==> config.mk <==
export PLATFORM = asap7
export DESIGN_NAME = mips_mem_dump
export DESIGN_NICKNAME = d
export VERILOG_FILES = /design/src/rtl/mips_mem_dump.sv
export SDC_FILE = /design/constraint.sdc
export NUM_CORES = 1
export LEC_CHECK = 0
export BUFFER_PORTS_ARGS = -buffer_cell BUFx2_ASAP7_75t_R
export CAP_MARGIN = 20
export CELL_PAD_IN_SITES_DETAIL_PLACEMENT = 1
export CELL_PAD_IN_SITES_GLOBAL_PLACEMENT = 1
export CORE_MARGIN = 1
export CORE_UTILIZATION = 30
export CORNER = TC
export DETAILED_ROUTE_END_ITERATION = 6
export PLACE_DENSITY = 0.61
export SYNTH_ARGS = -nofsm -noshare
export SYNTH_HDL_FRONTEND = slang
export SYNTH_SLANG_ARGS = --single-unit
==> constraint.sdc <==
# times in ps, capacitances in fF
create_clock -name clk -period 840 [get_ports clk]
set_input_delay 126 -clock clk [delete_from_list [all_inputs] [get_ports clk]]
set_output_delay 126 -clock clk [all_outputs]
set_load 2 [all_outputs]
==> src/rtl/mips_mem_dump.sv <==
// mips_mem_dump
//   Read-out engine for the single-cycle MIPS core's data memory. An accepted
//   start halts the core. The engine then reads a contiguous range of words
//   through the memory's combinational read port. Each word is streamed out
//   on a valid/ready interface together with its address.
//
// Ports
//   clk        clock; every state update happens on the rising edge
//   rst        asynchronous, active-low reset
//   start      one-cycle dump request; only looked at while idle
//   base_addr  first word address; latched when start is accepted
//   count      number of words, 0 .. 2**ADDR_W; latched when start is accepted
//   abort      cancels a dump that is in progress
//   halt_cpu   stalls the core's PC, register file and memory writes
//   mem_addr   data-memory read address
//   mem_rd_en  read strobe; high only while a word is being read
//   mem_rdata  combinational read data for mem_addr
//   out_valid  a dumped word is on out_data / out_addr
//   out_ready  the sink accepts the word
//   out_data   the dumped word
//   out_addr   the word address of out_data
//   busy       high whenever a dump is in progress
//   done       one-cycle pulse when a dump completes
module mips_mem_dump #(
  parameter int ADDR_W      = 8,
  parameter int DATA_W      = 32,
  parameter int HALT_CYCLES = 2
) (
  input  logic              clk,
  input  logic              rst,
  input  logic              start,
  input  logic [ADDR_W-1:0] base_addr,
  input  logic [ADDR_W:0]   count,
  input  logic              abort,
  output logic              halt_cpu,
  output logic [ADDR_W-1:0] mem_addr,
  output logic              mem_rd_en,
  input  logic [DATA_W-1:0] mem_rdata,
  output logic              out_valid,
  input  logic              out_ready,
  output logic [DATA_W-1:0] out_data,
  output logic [ADDR_W-1:0] out_addr,
  output logic              busy,
  output logic              done
);

  localparam int HC_W = (HALT_CYCLES < 1) ? 1 : $clog2(HALT_CYCLES + 1);

  typedef enum logic [2:0] {IDLE, HALT, READ, SEND, DONE} state_t;

  state_t            state;
  logic [ADDR_W-1:0] cur_addr;
  logic [ADDR_W:0]   remaining;   // one bit wider so a full-memory dump fits
  logic [HC_W-1:0]   halt_cnt;

  always_ff @(posedge clk or negedge rst) begin
    if (!rst) begin
      state     <= IDLE;
      cur_addr  <= '0;
      remaining <= '0;
      halt_cnt  <= '0;
      halt_cpu  <= 1'b0;
      mem_addr  <= '0;
      mem_rd_en <= 1'b0;
      out_valid <= 1'b0;
      out_data  <= '0;
      out_addr  <= '0;
      busy      <= 1'b0;
      done      <= 1'b0;
    end else begin
      done <= 1'b0;
      // Abort wins over everything, including a handshake in the same cycle.
      if (state != IDLE && abort) begin
        state     <= IDLE;
        halt_cpu  <= 1'b0;
        mem_rd_en <= 1'b0;
        out_valid <= 1'b0;
        busy      <= 1'b0;
      end else begin
        unique case (state)
          IDLE: begin
            if (start) begin
              if (count == '0) begin
                // An empty dump completes at once, without disturbing the core.
                done <= 1'b1;
              end else begin
                cur_addr  <= base_addr;
                remaining <= count;
                halt_cnt  <= '0;
                halt_cpu  <= 1'b1;
                busy      <= 1'b1;
                state     <= HALT;
              end
            end
          end
          HALT: begin
            // halt_cpu is already registered high on entry. The extra count
            // step gives the core HALT_CYCLES full cycles of seeing the
            // stall before the first read.
            if (halt_cnt == HC_W'(HALT_CYCLES)) begin
              mem_addr  <= cur_addr;
              mem_rd_en <= 1'b1;
              state     <= READ;
            end else begin
              halt_cnt <= halt_cnt + HC_W'(1);
            end
          end
          READ: begin
            out_data  <= mem_rdata;
            out_addr  <= mem_addr;
            out_valid <= 1'b1;
            mem_rd_en <= 1'b0;
            state     <= SEND;
          end
          SEND: begin
            if (out_ready) begin
              out_valid <= 1'b0;
              if (remaining == (ADDR_W+1)'(1)) begin
                done     <= 1'b1;
                halt_cpu <= 1'b0;
                busy     <= 1'b0;
                state    <= DONE;
              end else begin
                // The address wraps naturally at the top of memory.
                cur_addr  <= cur_addr + ADDR_W'(1);
                mem_addr  <= cur_addr + ADDR_W'(1);
                remaining <= remaining - (ADDR_W+1)'(1);
                mem_rd_en <= 1'b1;
                state     <= READ;
              end
            end
          end
          DONE: begin
            state <= IDLE;
          end
          default: begin
            state <= IDLE;
          end
        endcase
      end
    end
  end

endmodule

==> metrics.md, run 1 <==
| Metric | Value |
|---|---|
| Power Total | `549 uW` |
| Vias in the first global route | `4218` |
| DR top layer | `M5` |
| Pwr per Cell Area | `7580 mW/mm^2` |
| Ys Warns | `1` |
| Internal power | `330 uW` |
| Achievable frequency | `2.29 GHz` |
| Wire length on M3 | `610 microns` |
| Die area | `255 sq um` |
| Hold Path End | `remaining[6]$_DFFE_PN0P_` |
| Hold Path Class | `reg2reg` |
| Post-DP HPWL | `967 microns` |
| Clock buffer depth | `2` |
| Worst hold path depth | `1` |
| Post-CTS Setup Bufs | `0` |
| Max Cap Viol | `0` |
| Global placement routability congestion | `0.521` |
| RSZ-0062 raised after global routing | `no` |
| P&R area growth vs syn | `23.9%` |
| Synth Area per Inst | `0.142 sq um` |
| # rows | `51` |
| Slew @ Worst Pin | `134 ps` |
| Synthesized area | `58.5 sq um` |
| First-pass GRT wire length | `2160 microns` |
| Nets | `635` |
| Total number of vias | `4359` |
| Startpoint Class | `flip-flop` |
| PortBufs | `106` |
| Crit path capture type | `flip-flop` |
| Post_cts resized | `0` |
| Hold Path Origin | `remaining[6]$_DFFE_PN0P_` |
| Yosys reg bits | `74` |
| # placed instances | `671` |
| Smallest hold slack | `60.0 ps` |
| Die height | `16.0 microns` |
| Critical Path AT | `485 ps` |
| Final worst setup slack | `403 ps` |
| R2R Path Start | `state[1]$_DFFE_PN0P_` |
| Fillcell total | `1190` |
| Crit Path Category | `reg2reg` |
| Drt pass-1 iters | `3` |
| Antenna diodes | `0` |
| Largest net degree at the start of global routing | `75` |
| Avg Vias per Cell | `6.34` |
| Unique cell type count in the Yosys netlist | `34` |
| Setup Slack @ Placement | `409 ps` |
| WL/cell | `1.94 microns` |
| Outcome | `complete, no violations` |
| Share of layout cells above drive strength 1 | `38.4%` |
| M2 WL | `568 microns` |
| Sink Count | `74` |
| Comb pwr share | `50.0%` |
| Aggregate negative setup slack | `0 ps` |
| Number of nets with antenna violations after routing | `0` |
| Slew HR | `58.2%` |
| Net switching power | `219 uW` |
| Die width | `16.0 microns` |
| Final Cycle Share | `52.1%` |
| Slew Limit Fails | `0` |
| Endpoints failing setup | `0` |
| Worst skew pair latency | `65 ps` |
| # IOs | `107` |
| Final std cells w/o fill | `688` |
| Fin crit period | `437 ps` |
| Max VDD drop | `1.41 mV` |
| Clk pwr share | `12.2%` |
| Max Clock Skew | `4.68 ps` |
| Worst-path clk slew | `26 ps` |
| GRT Resource Usage Total | `6.51%` |
| Initial Utilization | `30.5%` |
| Core box area | `192 sq um` |
| Hold_buf cts | `0` |
| H-tree level count | `3` |
| Register area | `28.1 sq um` |
| LEAKAGE | `0.0480 uW` |
| Sw Ratio | `39.9%` |
| WP data required | `888 ps` |
| First DRT Iteration DRCs | `114` |
| CTS tree | `built` |
| Post-Synthesis Cells | `411` |
| Reg-to-Reg End | `remaining[0]$_DFFE_PN0P_` |
| Clock root buffer | `BUFx4` |
| Hold Vio Cnt, Final | `0` |
| Seq pwr share | `37.9%` |
| Seq/Total Area, Yosys | `48.0%` |
| Crit. Startpoint | `state[1]$_DFFE_PN0P_` |
| GR Overflow Total | `0` |
| Footprint of the multi-input gates | `24.9 sq um` |
| Critical Path Fanout Max | `18` |
| # DRC | `0` |
| Reg2reg setup slack | `403 ps` |
| Worst R2R Path Depth | `5` |
| WL M4 | `99 microns` |
| TritonCTS buffer count | `9` |
| Final wirelength | `1330 microns` |
[synthesized netlist by cell type, drive strengths merged]
| cell type | instances | area, sq um |
|---|---|---|
| OR5 | 2 | 0.233 |
| XOR2 | 1 | 0.160 |
| OAI22 | 14 | 2.04 |
| AOI21 | 9 | 1.05 |
| INV | 72 | 3.21 |
| AOI22 | 9 | 1.31 |
| OR3 | 10 | 0.875 |
| AO32 | 3 | 0.350 |
| BUF | 25 | 2.29 |
| AND5 | 1 | 0.117 |
| XNOR2 | 5 | 0.802 |
| OAI21 | 5 | 0.583 |
| OA211 | 14 | 1.63 |
| OR2 | 6 | 0.525 |
| OR4 | 6 | 0.612 |
| OA31 | 1 | 0.219 |
| NOR2 | 9 | 0.787 |
| AND2 | 39 | 3.41 |
| AOI211 | 1 | 0.175 |
| AND3 | 13 | 1.14 |
| AND4 | 4 | 0.408 |
| AO21 | 42 | 3.67 |
| OA21 | 21 | 2.14 |
| DFFASRHQN | 74 | 28.1 |
| OA22 | 7 | 1.02 |
| NAND2 | 16 | 1.46 |
| TIEHI | 1 | 0.0437 |
| AO33 | 1 | 0.146 |
[critical path, cell delays in order, from the launching register on]
cell	delay [ps]
DFFASRHQNx1	101
INVx1	34
AND3x1	84
AOI22x1	76
NAND2x2	77
OA22x2	42
[metrics by stage]
step                      area, sq um  util (%)
after detailed placement         70.4      36.7
final                            72.4      37.8
after CTS                        72.0      37.5
after floorplan                  61.7         -
after global placement           70.4      36.7
after global routing             72.4      37.8
[cell type report]
cell class | instances | share of cell area, %
sequential | 74 | 38.7
multi-input combinational | 239 | 34.3
timing repair buffer | 111 | 11.8
tie | 74 | 4.47
inverter | 72 | 4.43
tap | 102 | 4.11
clock buffer | 10 | 1.51
clock inverter | 6 | 0.684
[flip-flops by register name (all words and copies together), names as in the netlist]
name	cells
mem_rd_en	1
out_valid	1
done	1
busy	1
out_addr	8
state	3
mem_addr	8
out_data	32
halt_cnt	2
cur_addr	8
remaining	9
[cell usage in the layout (no fill, tap or decap), types with 2 or more instances in the layout]
cell / count
AO21x1: 42
OAI21x1: 5
AND4x1: 4
AND2x2: 39
OA211x2: 14
AOI22x1: 9
BUFx3: 4
OAI22x1: 14
TIEHIx1: 74
AND3x1: 13
BUFx2: 106
OR3x1: 10
OA21x2: 21
OA22x2: 7
DFFASRHQNx1: 74
INVx4: 5
NAND2x1: 15
INVx1: 70
NOR2x1: 9
OR4x1: 6
OR5x1: 2
XNOR2x2: 5
BUFx4: 9
OR2x2: 6
INVx3: 2
AOI21x1: 9
AO32x1: 3
[layer usage]
layer,vias up,track usage (%)
M7,-,0
M6,0,0
M5,0,2.65
M4,59,1.83
M3,232,12.1
M2,2430,15.4
M1,1638,-
[power by group through the flow]
stage	Clock, uW	Combinational [uW]	Sequential (uW)
after global placement	0	274	211
final	66.7	274	208
after global routing	71.6	290	212
after CTS	68.4	277	208
after floorplan	0	226	203
after detailed placement	0	276	212
[worst max-delay path by stage]
stage,endpoint,cells past startpoint
after CTS,remaining[0]$_DFFE_PN0P_,5
after global routing,cur_addr[0]$_DFFE_PN0P_,5
after detailed placement,remaining[0]$_DFFE_PN0P_,5
after floorplan,cur_addr[4]$_DFFE_PN0P_,6
after global placement,remaining[0]$_DFFE_PN0P_,5
final,remaining[0]$_DFFE_PN0P_,5
[cells by family after synthesis]
family	synth area share, %
flip-flops	48.0
buffers and inverters	9.40
AND/OR/NAND/NOR	16.4
other	0.0748
XOR/XNOR	1.65
AO/OA/AOI/OAI	24.5
No activity file was read; power rests on OpenSTA's default activity.
==> run 2, diff against run 1 <==
Clock period 840 ps to 425 ps, I/O delays scaled along.
==> metrics.md, run 2 (same netlist as run 1, synthesis figures left out) <==
| Metric | Value |
|---|---|
| Outcome | `complete, no violations (unchanged)` |
| Sink Count | `74 (unchanged)` |
| Crit Path Category | `reg2reg (unchanged)` |
| Clock root buffer | `BUFx4 (unchanged)` |
| Startpoint Class | `flip-flop (unchanged)` |
| PortBufs | `106 (unchanged)` |
| WP data required | `472 ps (was 888 ps)` |
| Slew @ Worst Pin | `131 ps (was 134 ps)` |
| Initial Utilization | `30.5% (unchanged)` |
| R2R Path Start | `state[0]$_DFFE_PN0P_ (was state[1]$_DFFE_PN0P_)` |
| Hold Vio Cnt, Final | `0 (unchanged)` |
| Seq pwr share | `37.3% (was 37.9%)` |
| Largest Register | `out_data (unchanged)` |
| Die width | `16.0 microns (unchanged)` |
| CP Buf/Inv Count | `0 (was 1)` |
| Aggregate negative setup slack | `0 ps (unchanged)` |
| CP max stage delay | `97 ps (was 101 ps)` |
| Total number of vias | `4261 (was 4359)` |
| Largest register FFs | `32 (unchanged)` |
| Endpoints failing setup | `0 (unchanged)` |
| WL/cell | `1.98 microns (was 1.94 microns)` |
| Clk pwr share | `13.6% (was 12.2%)` |
| Fin crit period | `363 ps (was 437 ps)` |
| Final Cycle Share | `85.4% (was 52.1%)` |
| Max VDD drop | `2.52 mV (was 1.41 mV)` |
| Max Cap Viol | `0 (unchanged)` |
| Clock buffer depth | `2 (unchanged)` |
| Post-DP HPWL | `1010 microns (was 967 microns)` |
| Global placement routability congestion | `0.530 (was 0.521)` |
| Worst path slowest cell | `DFFASRHQNx1 (unchanged)` |
| First DRT Iteration DRCs | `62 (was 114)` |
| Top flop regs | `out_data x32, remaining x9 (unchanged)` |
| Reg-to-Reg End | `cur_addr[0]$_DFFE_PN0P_ (was remaining[0]$_DFFE_PN0P_)` |
| Sw Ratio | `39.4% (was 39.9%)` |
| Commonest non-fill, non-tap cell in the layout | `BUFx2 (unchanged)` |
| Nets | `636 (was 635)` |
| Hold Path Class | `in2async (was reg2reg)` |
| # placed instances | `673 (was 671)` |
| Worst R2R Path Depth | `5 (unchanged)` |
| Critical Path AT | `410 ps (was 485 ps)` |
| Critical Path Fanout Max | `16 (was 18)` |
| Crit. Startpoint | `state[0]$_DFFE_PN0P_ (was state[1]$_DFFE_PN0P_)` |
| Number of nets with antenna violations after routing | `0 (unchanged)` |
| Commonest cells after routing, fill and taps aside | `BUFx2, DFFASRHQNx1, TIEHIx1 (unchanged)` |
| GR Overflow Total | `0 (unchanged)` |
| Hold_buf cts | `0 (unchanged)` |
| Achievable frequency | `2.75 GHz (was 2.29 GHz)` |
| Worst-path clk slew | `26 ps (about the same)` |
| Levels on crit path | `5 (unchanged)` |
| Max Clock Skew | `4.10 ps (was 4.68 ps)` |
| P&R area growth vs syn | `24.2% (was 23.9%)` |
| Final wirelength | `1360 microns (was 1330 microns)` |
| Internal power | `670 uW (was 330 uW)` |
| TritonCTS buffer count | `9 (unchanged)` |
| RSZ-0062 raised after global routing | `no (unchanged)` |
| GRT Resource Usage Total | `6.61% (was 6.51%)` |
| Power Total | `1110 uW (was 549 uW)` |
| Slew HR | `58.9% (was 58.2%)` |
| # rows | `51 (unchanged)` |
| Avg Vias per Cell | `6.18 (was 6.34)` |
| LEAKAGE | `0.0484 uW (was 0.0480 uW)` |
| Share of layout cells above drive strength 1 | `38.5% (was 38.4%)` |
| CP Capture Point | `cur_addr[0]$_DFFE_PN0P_ (was remaining[0]$_DFFE_PN0P_)` |
| Die height | `16.0 microns (unchanged)` |
| # IOs | `107 (unchanged)` |
| Slew Limit Fails | `0 (unchanged)` |
| CTS tree | `built (unchanged)` |
| H-tree level count | `3 (unchanged)` |
| Post_cts resized | `0 (unchanged)` |
| Die area | `255 sq um (unchanged)` |
| Crit path capture type | `flip-flop (unchanged)` |
| Net switching power | `437 uW (was 219 uW)` |
| Core box area | `192 sq um (unchanged)` |
| Cell family with most CP delay | `simple AND/OR/NAND/NOR gates (unchanged)` |
| Final std cells w/o fill | `689 (was 688)` |
| Comb pwr share | `49.1% (was 50.0%)` |
| Pwr per Cell Area | `15200 mW/mm^2 (was 7580 mW/mm^2)` |
| # DRC | `0 (unchanged)` |
| Reg2reg setup slack | `62 ps (was 403 ps)` |
| Antenna diodes | `0 (unchanged)` |
| Worst skew pair latency | `64 ps (was 65 ps)` |
| Drt pass-1 iters | `4 (was 3)` |
| Post-CTS Setup Bufs | `0 (unchanged)` |
| Vias in the first global route | `4243 (was 4218)` |
| Largest net degree at the start of global routing | `49 (was 75)` |
| First-pass GRT wire length | `2200 microns (was 2160 microns)` |
| Crit-path cells | `NAND2x1, OR2x2, AOI22x1, NAND2x2, OA22x2 (was INVx1, AND3x1, AOI22x1, NAND2x2, OA22x2)` |
run 2: changes by cell type in the layout (fill, tap and decap cells not counted), sizes merged:
cell,previous run,this run
BUF,121,124
INV,78,76
run 2: power groups by stage:
stage / Sequential (uW) / Clock (uW) / Combinational (uW)
finish: 412 / 151 / 544
global route: 420 / 161 / 574
CTS: 413 / 155 / 550
detailed placement: 420 / 0 / 547
global placement: 417 / 0 / 542
floorplan: 400 / 0 / 447
run 2: metrics by stage:
stage | hold slack, ps | utilization, % | worst slack (ps) | instance area [sq um]
after floorplan | 42.6 | - | 140 | 61.7
after global placement | 61.4 | 36.9 | 78.9 | 70.7
after detailed placement | 61.4 | 36.9 | 69.0 | 70.7
after CTS | 13.5 | 37.8 | 64.5 | 72.6
after global routing | 13.3 | 37.8 | 47.3 | 72.6
final | 15.1 | 37.8 | 62.0 | 72.6
run 2: worst min path at each step:
| stage | cells after the start | startpoint | slack (ps) | end |
|---|---|---|---|---|
| 6_report | 1 | rst | 15 | out_data[25]$_DFFE_PN0P_ |
| 5_1_grt | 3 | base_addr[2] | 13 | cur_addr[2]$_DFFE_PN0P_ |
| 4_1_cts | 3 | base_addr[2] | 14 | cur_addr[2]$_DFFE_PN0P_ |
| 3_5_place_dp | 1 | remaining[6]$_DFFE_PN0P_ | 61 | remaining[6]$_DFFE_PN0P_ |
| 3_3_place_gp | 1 | remaining[6]$_DFFE_PN0P_ | 61 | remaining[6]$_DFFE_PN0P_ |
| 2_1_floorplan | 0 | rst | 43 | busy$_DFFE_PN0P_ |
run 2: area by class of cell:
type | instances | area, sq um
inverter | 72 | 3.21
tie | 74 | 3.24
clock inverter | 4 | 0.379
clock buffer | 12 | 1.50
fill | 1209 | 119
tap | 102 | 2.97
timing repair buffer | 112 | 8.37
sequential | 74 | 28.1
multi-input combinational | 239 | 24.9
run 2: per-layer routing:
metal	GRT usage, %	vias to the layer above	wire (microns)	share of wire [%]
M6	0	0	0	0
M7	0	-	0	0
M3	12.4	197	626	46
M2	15.6	2367	587	43
M4	1.78	57	87	6.4
M5	2.62	0	58	4.3
M1	-	1640	-	-
==> run 3, diff against run 2 <==
Settings changed: CORE_MARGIN 1 to 1.5, REMOVE_ABC_BUFFERS set to 1.
==> metrics.md, run 3 (same netlist as run 1, synthesis figures left out) <==
| Metric | Value |
|---|---|
| Outcome | `complete, no violations (unchanged)` |
| Core box area | `192 sq um (unchanged)` |
| Hold Vio Cnt, Final | `0 (unchanged)` |
| Slew HR | `51.7% (was 58.9%)` |
| GR Overflow Total | `0 (unchanged)` |
| Initial Utilization | `30.5% (unchanged)` |
| Worst skew pair latency | `65 ps (was 64 ps)` |
| Clk pwr share | `12.6% (was 13.6%)` |
| Max Cap Viol | `0 (unchanged)` |
| Commonest cells after routing, fill and taps aside | `BUFx2, DFFASRHQNx1, TIEHIx1 (unchanged)` |
| Commonest non-fill, non-tap cell in the layout | `BUFx2 (unchanged)` |
| Hold_buf cts | `0 (unchanged)` |
| Hold Path Class | `in2reg (was in2async)` |
| Crit path capture type | `flip-flop (unchanged)` |
| CTS tree | `built (unchanged)` |
| Reg-to-Reg End | `cur_addr[0]$_DFFE_PN0P_ (unchanged)` |
| Largest register FFs | `32 (unchanged)` |
| LEAKAGE | `0.0484 uW (about the same)` |
| Max VDD drop | `3.43 mV (was 2.52 mV)` |
| Crit. Startpoint | `state[0]$_DFFE_PN0P_ (unchanged)` |
| Final Cycle Share | `85.1% (was 85.4%)` |
| Crit-path cells | `NAND2x1, OR2x2, AOI22x1, NAND2x2, OA22x2 (unchanged)` |
| WP data required | `473 ps (was 472 ps)` |
| Clock root buffer | `BUFx4 (unchanged)` |
| Post_cts resized | `0 (unchanged)` |
| Top flop regs | `out_data x32, remaining x9 (unchanged)` |
| H-tree level count | `3 (unchanged)` |
| Nets | `637 (was 636)` |
| Vias in the first global route | `4199 (was 4243)` |
| CP Capture Point | `cur_addr[0]$_DFFE_PN0P_ (unchanged)` |
| Reg2reg setup slack | `63 ps (was 62 ps)` |
| R2R Path Start | `state[0]$_DFFE_PN0P_ (unchanged)` |
| Post-CTS Setup Bufs | `0 (unchanged)` |
| RSZ-0062 raised after global routing | `no (unchanged)` |
| Worst R2R Path Depth | `5 (unchanged)` |
| Worst hold path depth | `3` |
| Clock buffer depth | `2 (unchanged)` |
| Aggregate negative setup slack | `0 ps (unchanged)` |
| Levels on crit path | `5 (unchanged)` |
| Avg Vias per Cell | `6.41 (was 6.18)` |
| Dpl cell area | `70.9 sq um (was 70.7 sq um)` |
| Total number of vias | `4423 (was 4261)` |
| Final wirelength | `1460 microns (was 1360 microns)` |
| CP max stage delay | `99 ps (was 97 ps)` |
| Antenna diodes | `0 (unchanged)` |
| Achievable frequency | `2.76 GHz (was 2.75 GHz)` |
| Fin area | `72.5 sq um (was 72.6 sq um)` |
| First-pass GRT wire length | `2250 microns (was 2200 microns)` |
| CP Buf/Inv Count | `0 (unchanged)` |
| Seq pwr share | `37.4% (was 37.3%)` |
| Startpoint Class | `flip-flop (unchanged)` |
| Critical Path AT | `410 ps (about the same)` |
| # DRC | `0 (unchanged)` |
| GRT Resource Usage Total | `6.16% (was 6.61%)` |
| Cell family with most CP delay | `simple AND/OR/NAND/NOR gates (unchanged)` |
| Internal power | `649 uW (was 670 uW)` |
| Die height | `17.0 microns (was 16.0 microns)` |
| Net switching power | `448 uW (was 437 uW)` |
| Share of layout cells above drive strength 1 | `38.6% (was 38.5%)` |
| Drt pass-1 iters | `4 (unchanged)` |
| Slew Limit Fails | `0 (unchanged)` |
| Max Clock Skew | `4.17 ps (was 4.10 ps)` |
| Die area | `288 sq um (was 255 sq um)` |
| Worst-path clk slew | `27 ps (was 26 ps)` |
| P&R area growth vs syn | `24.1% (was 24.2%)` |
| # IOs | `107 (unchanged)` |
| Endpoints failing setup | `0 (unchanged)` |
| Smallest hold slack | `15.2 ps (was 15.1 ps)` |
| Power Total | `1100 uW (was 1110 uW)` |
| Comb pwr share | `49.9% (was 49.1%)` |
| Worst path slowest cell | `DFFASRHQNx1 (unchanged)` |
| TritonCTS buffer count | `9 (unchanged)` |
| PortBufs | `106 (unchanged)` |
| Die width | `17.0 microns (was 16.0 microns)` |
| Largest net degree at the start of global routing | `44 (was 49)` |
| Slew @ Worst Pin | `155 ps (was 131 ps)` |
| Global placement routability congestion | `0.529 (was 0.530)` |
| Post-DP HPWL | `1090 microns (was 1010 microns)` |
| Sink Count | `74 (unchanged)` |
| Fillcell total | `1175 (was 1209)` |
| Largest Register | `out_data (unchanged)` |
| WL/cell | `2.11 microns (was 1.98 microns)` |
| Crit Path Category | `reg2reg (unchanged)` |
| Critical Path Fanout Max | `16 (unchanged)` |
| Number of nets with antenna violations after routing | `0 (unchanged)` |
| # rows | `51 (unchanged)` |
| # placed instances | `674 (was 673)` |
| Fin crit period | `362 ps (was 363 ps)` |
| First DRT Iteration DRCs | `115 (was 62)` |
| Final std cells w/o fill | `690 (was 689)` |
| Pwr per Cell Area | `15100 mW/mm^2 (was 15200 mW/mm^2)` |
| Sw Ratio | `40.8% (was 39.4%)` |
-- run 3: changes by cell type in the layout (fill, tap and decap cells not counted), sizes merged --
cell  delta
INV      +3
BUF      -2
-- run 3: worst register-to-register path, stage by stage (launching register included) --
cell and delay [ps]:
DFFASRHQNx1 99, NAND2x1 40, OR2x2 43, AOI22x1 47
NAND2x2 75, OA22x2 42
-- run 3: cell type report --
cell class	instances	area [sq um]	area share, %
clock buffers	9	0.919	1.27
flip-flops and latches	74	28.1	38.7
multi-input cells	239	24.9	34.3
well taps	102	2.97	4.10
repair buffers	113	8.51	11.7
inverters	72	3.21	4.42
tie cells	74	3.24	4.46
clock inverters	7	0.758	1.05
-- run 3: worst min-delay path by stage --
stage	start	endpoint	slack, ps
global route	base_addr[2]	cur_addr[2]$_DFFE_PN0P_	10
detailed placement	remaining[6]$_DFFE_PN0P_	remaining[6]$_DFFE_PN0P_	62
CTS	base_addr[2]	cur_addr[2]$_DFFE_PN0P_	12
floorplan	rst	busy$_DFFE_PN0P_	43
global placement	halt_cnt[1]$_DFFE_PN0P_	halt_cnt[1]$_DFFE_PN0P_	62
finish	base_addr[2]	cur_addr[2]$_DFFE_PN0P_	15
-- run 3: metrics by stage --
step	utilization (%)	setup WS, ps
after global routing	37.8	50.0
after floorplan	-	14.7
after CTS	37.8	68.0
after detailed placement	36.9	71.9
final	37.8	63.2
after global placement	36.9	79.3
-- run 3: power by group through the flow --
stage / logic [uW] / clock network (uW) / registers [uW]
floorplan: 409 / 0 / 409
global placement: 548 / 0 / 417
detailed placement: 551 / 0 / 419
CTS: 553 / 143 / 412
global route: 580 / 150 / 418
finish: 548 / 139 / 411
-- run 3: per-layer routing --
layer | track usage [%] | routed length [microns] | vias to the layer above
M1 | - | - | 1642
M2 | 14.8 | 626 | 2483
M3 | 11.5 | 650 | 248
M4 | 1.89 | 126 | 50
M5 | 2.09 | 51 | 0
M6 | 0 | 0 | 0
M7 | 0 | 0 | -
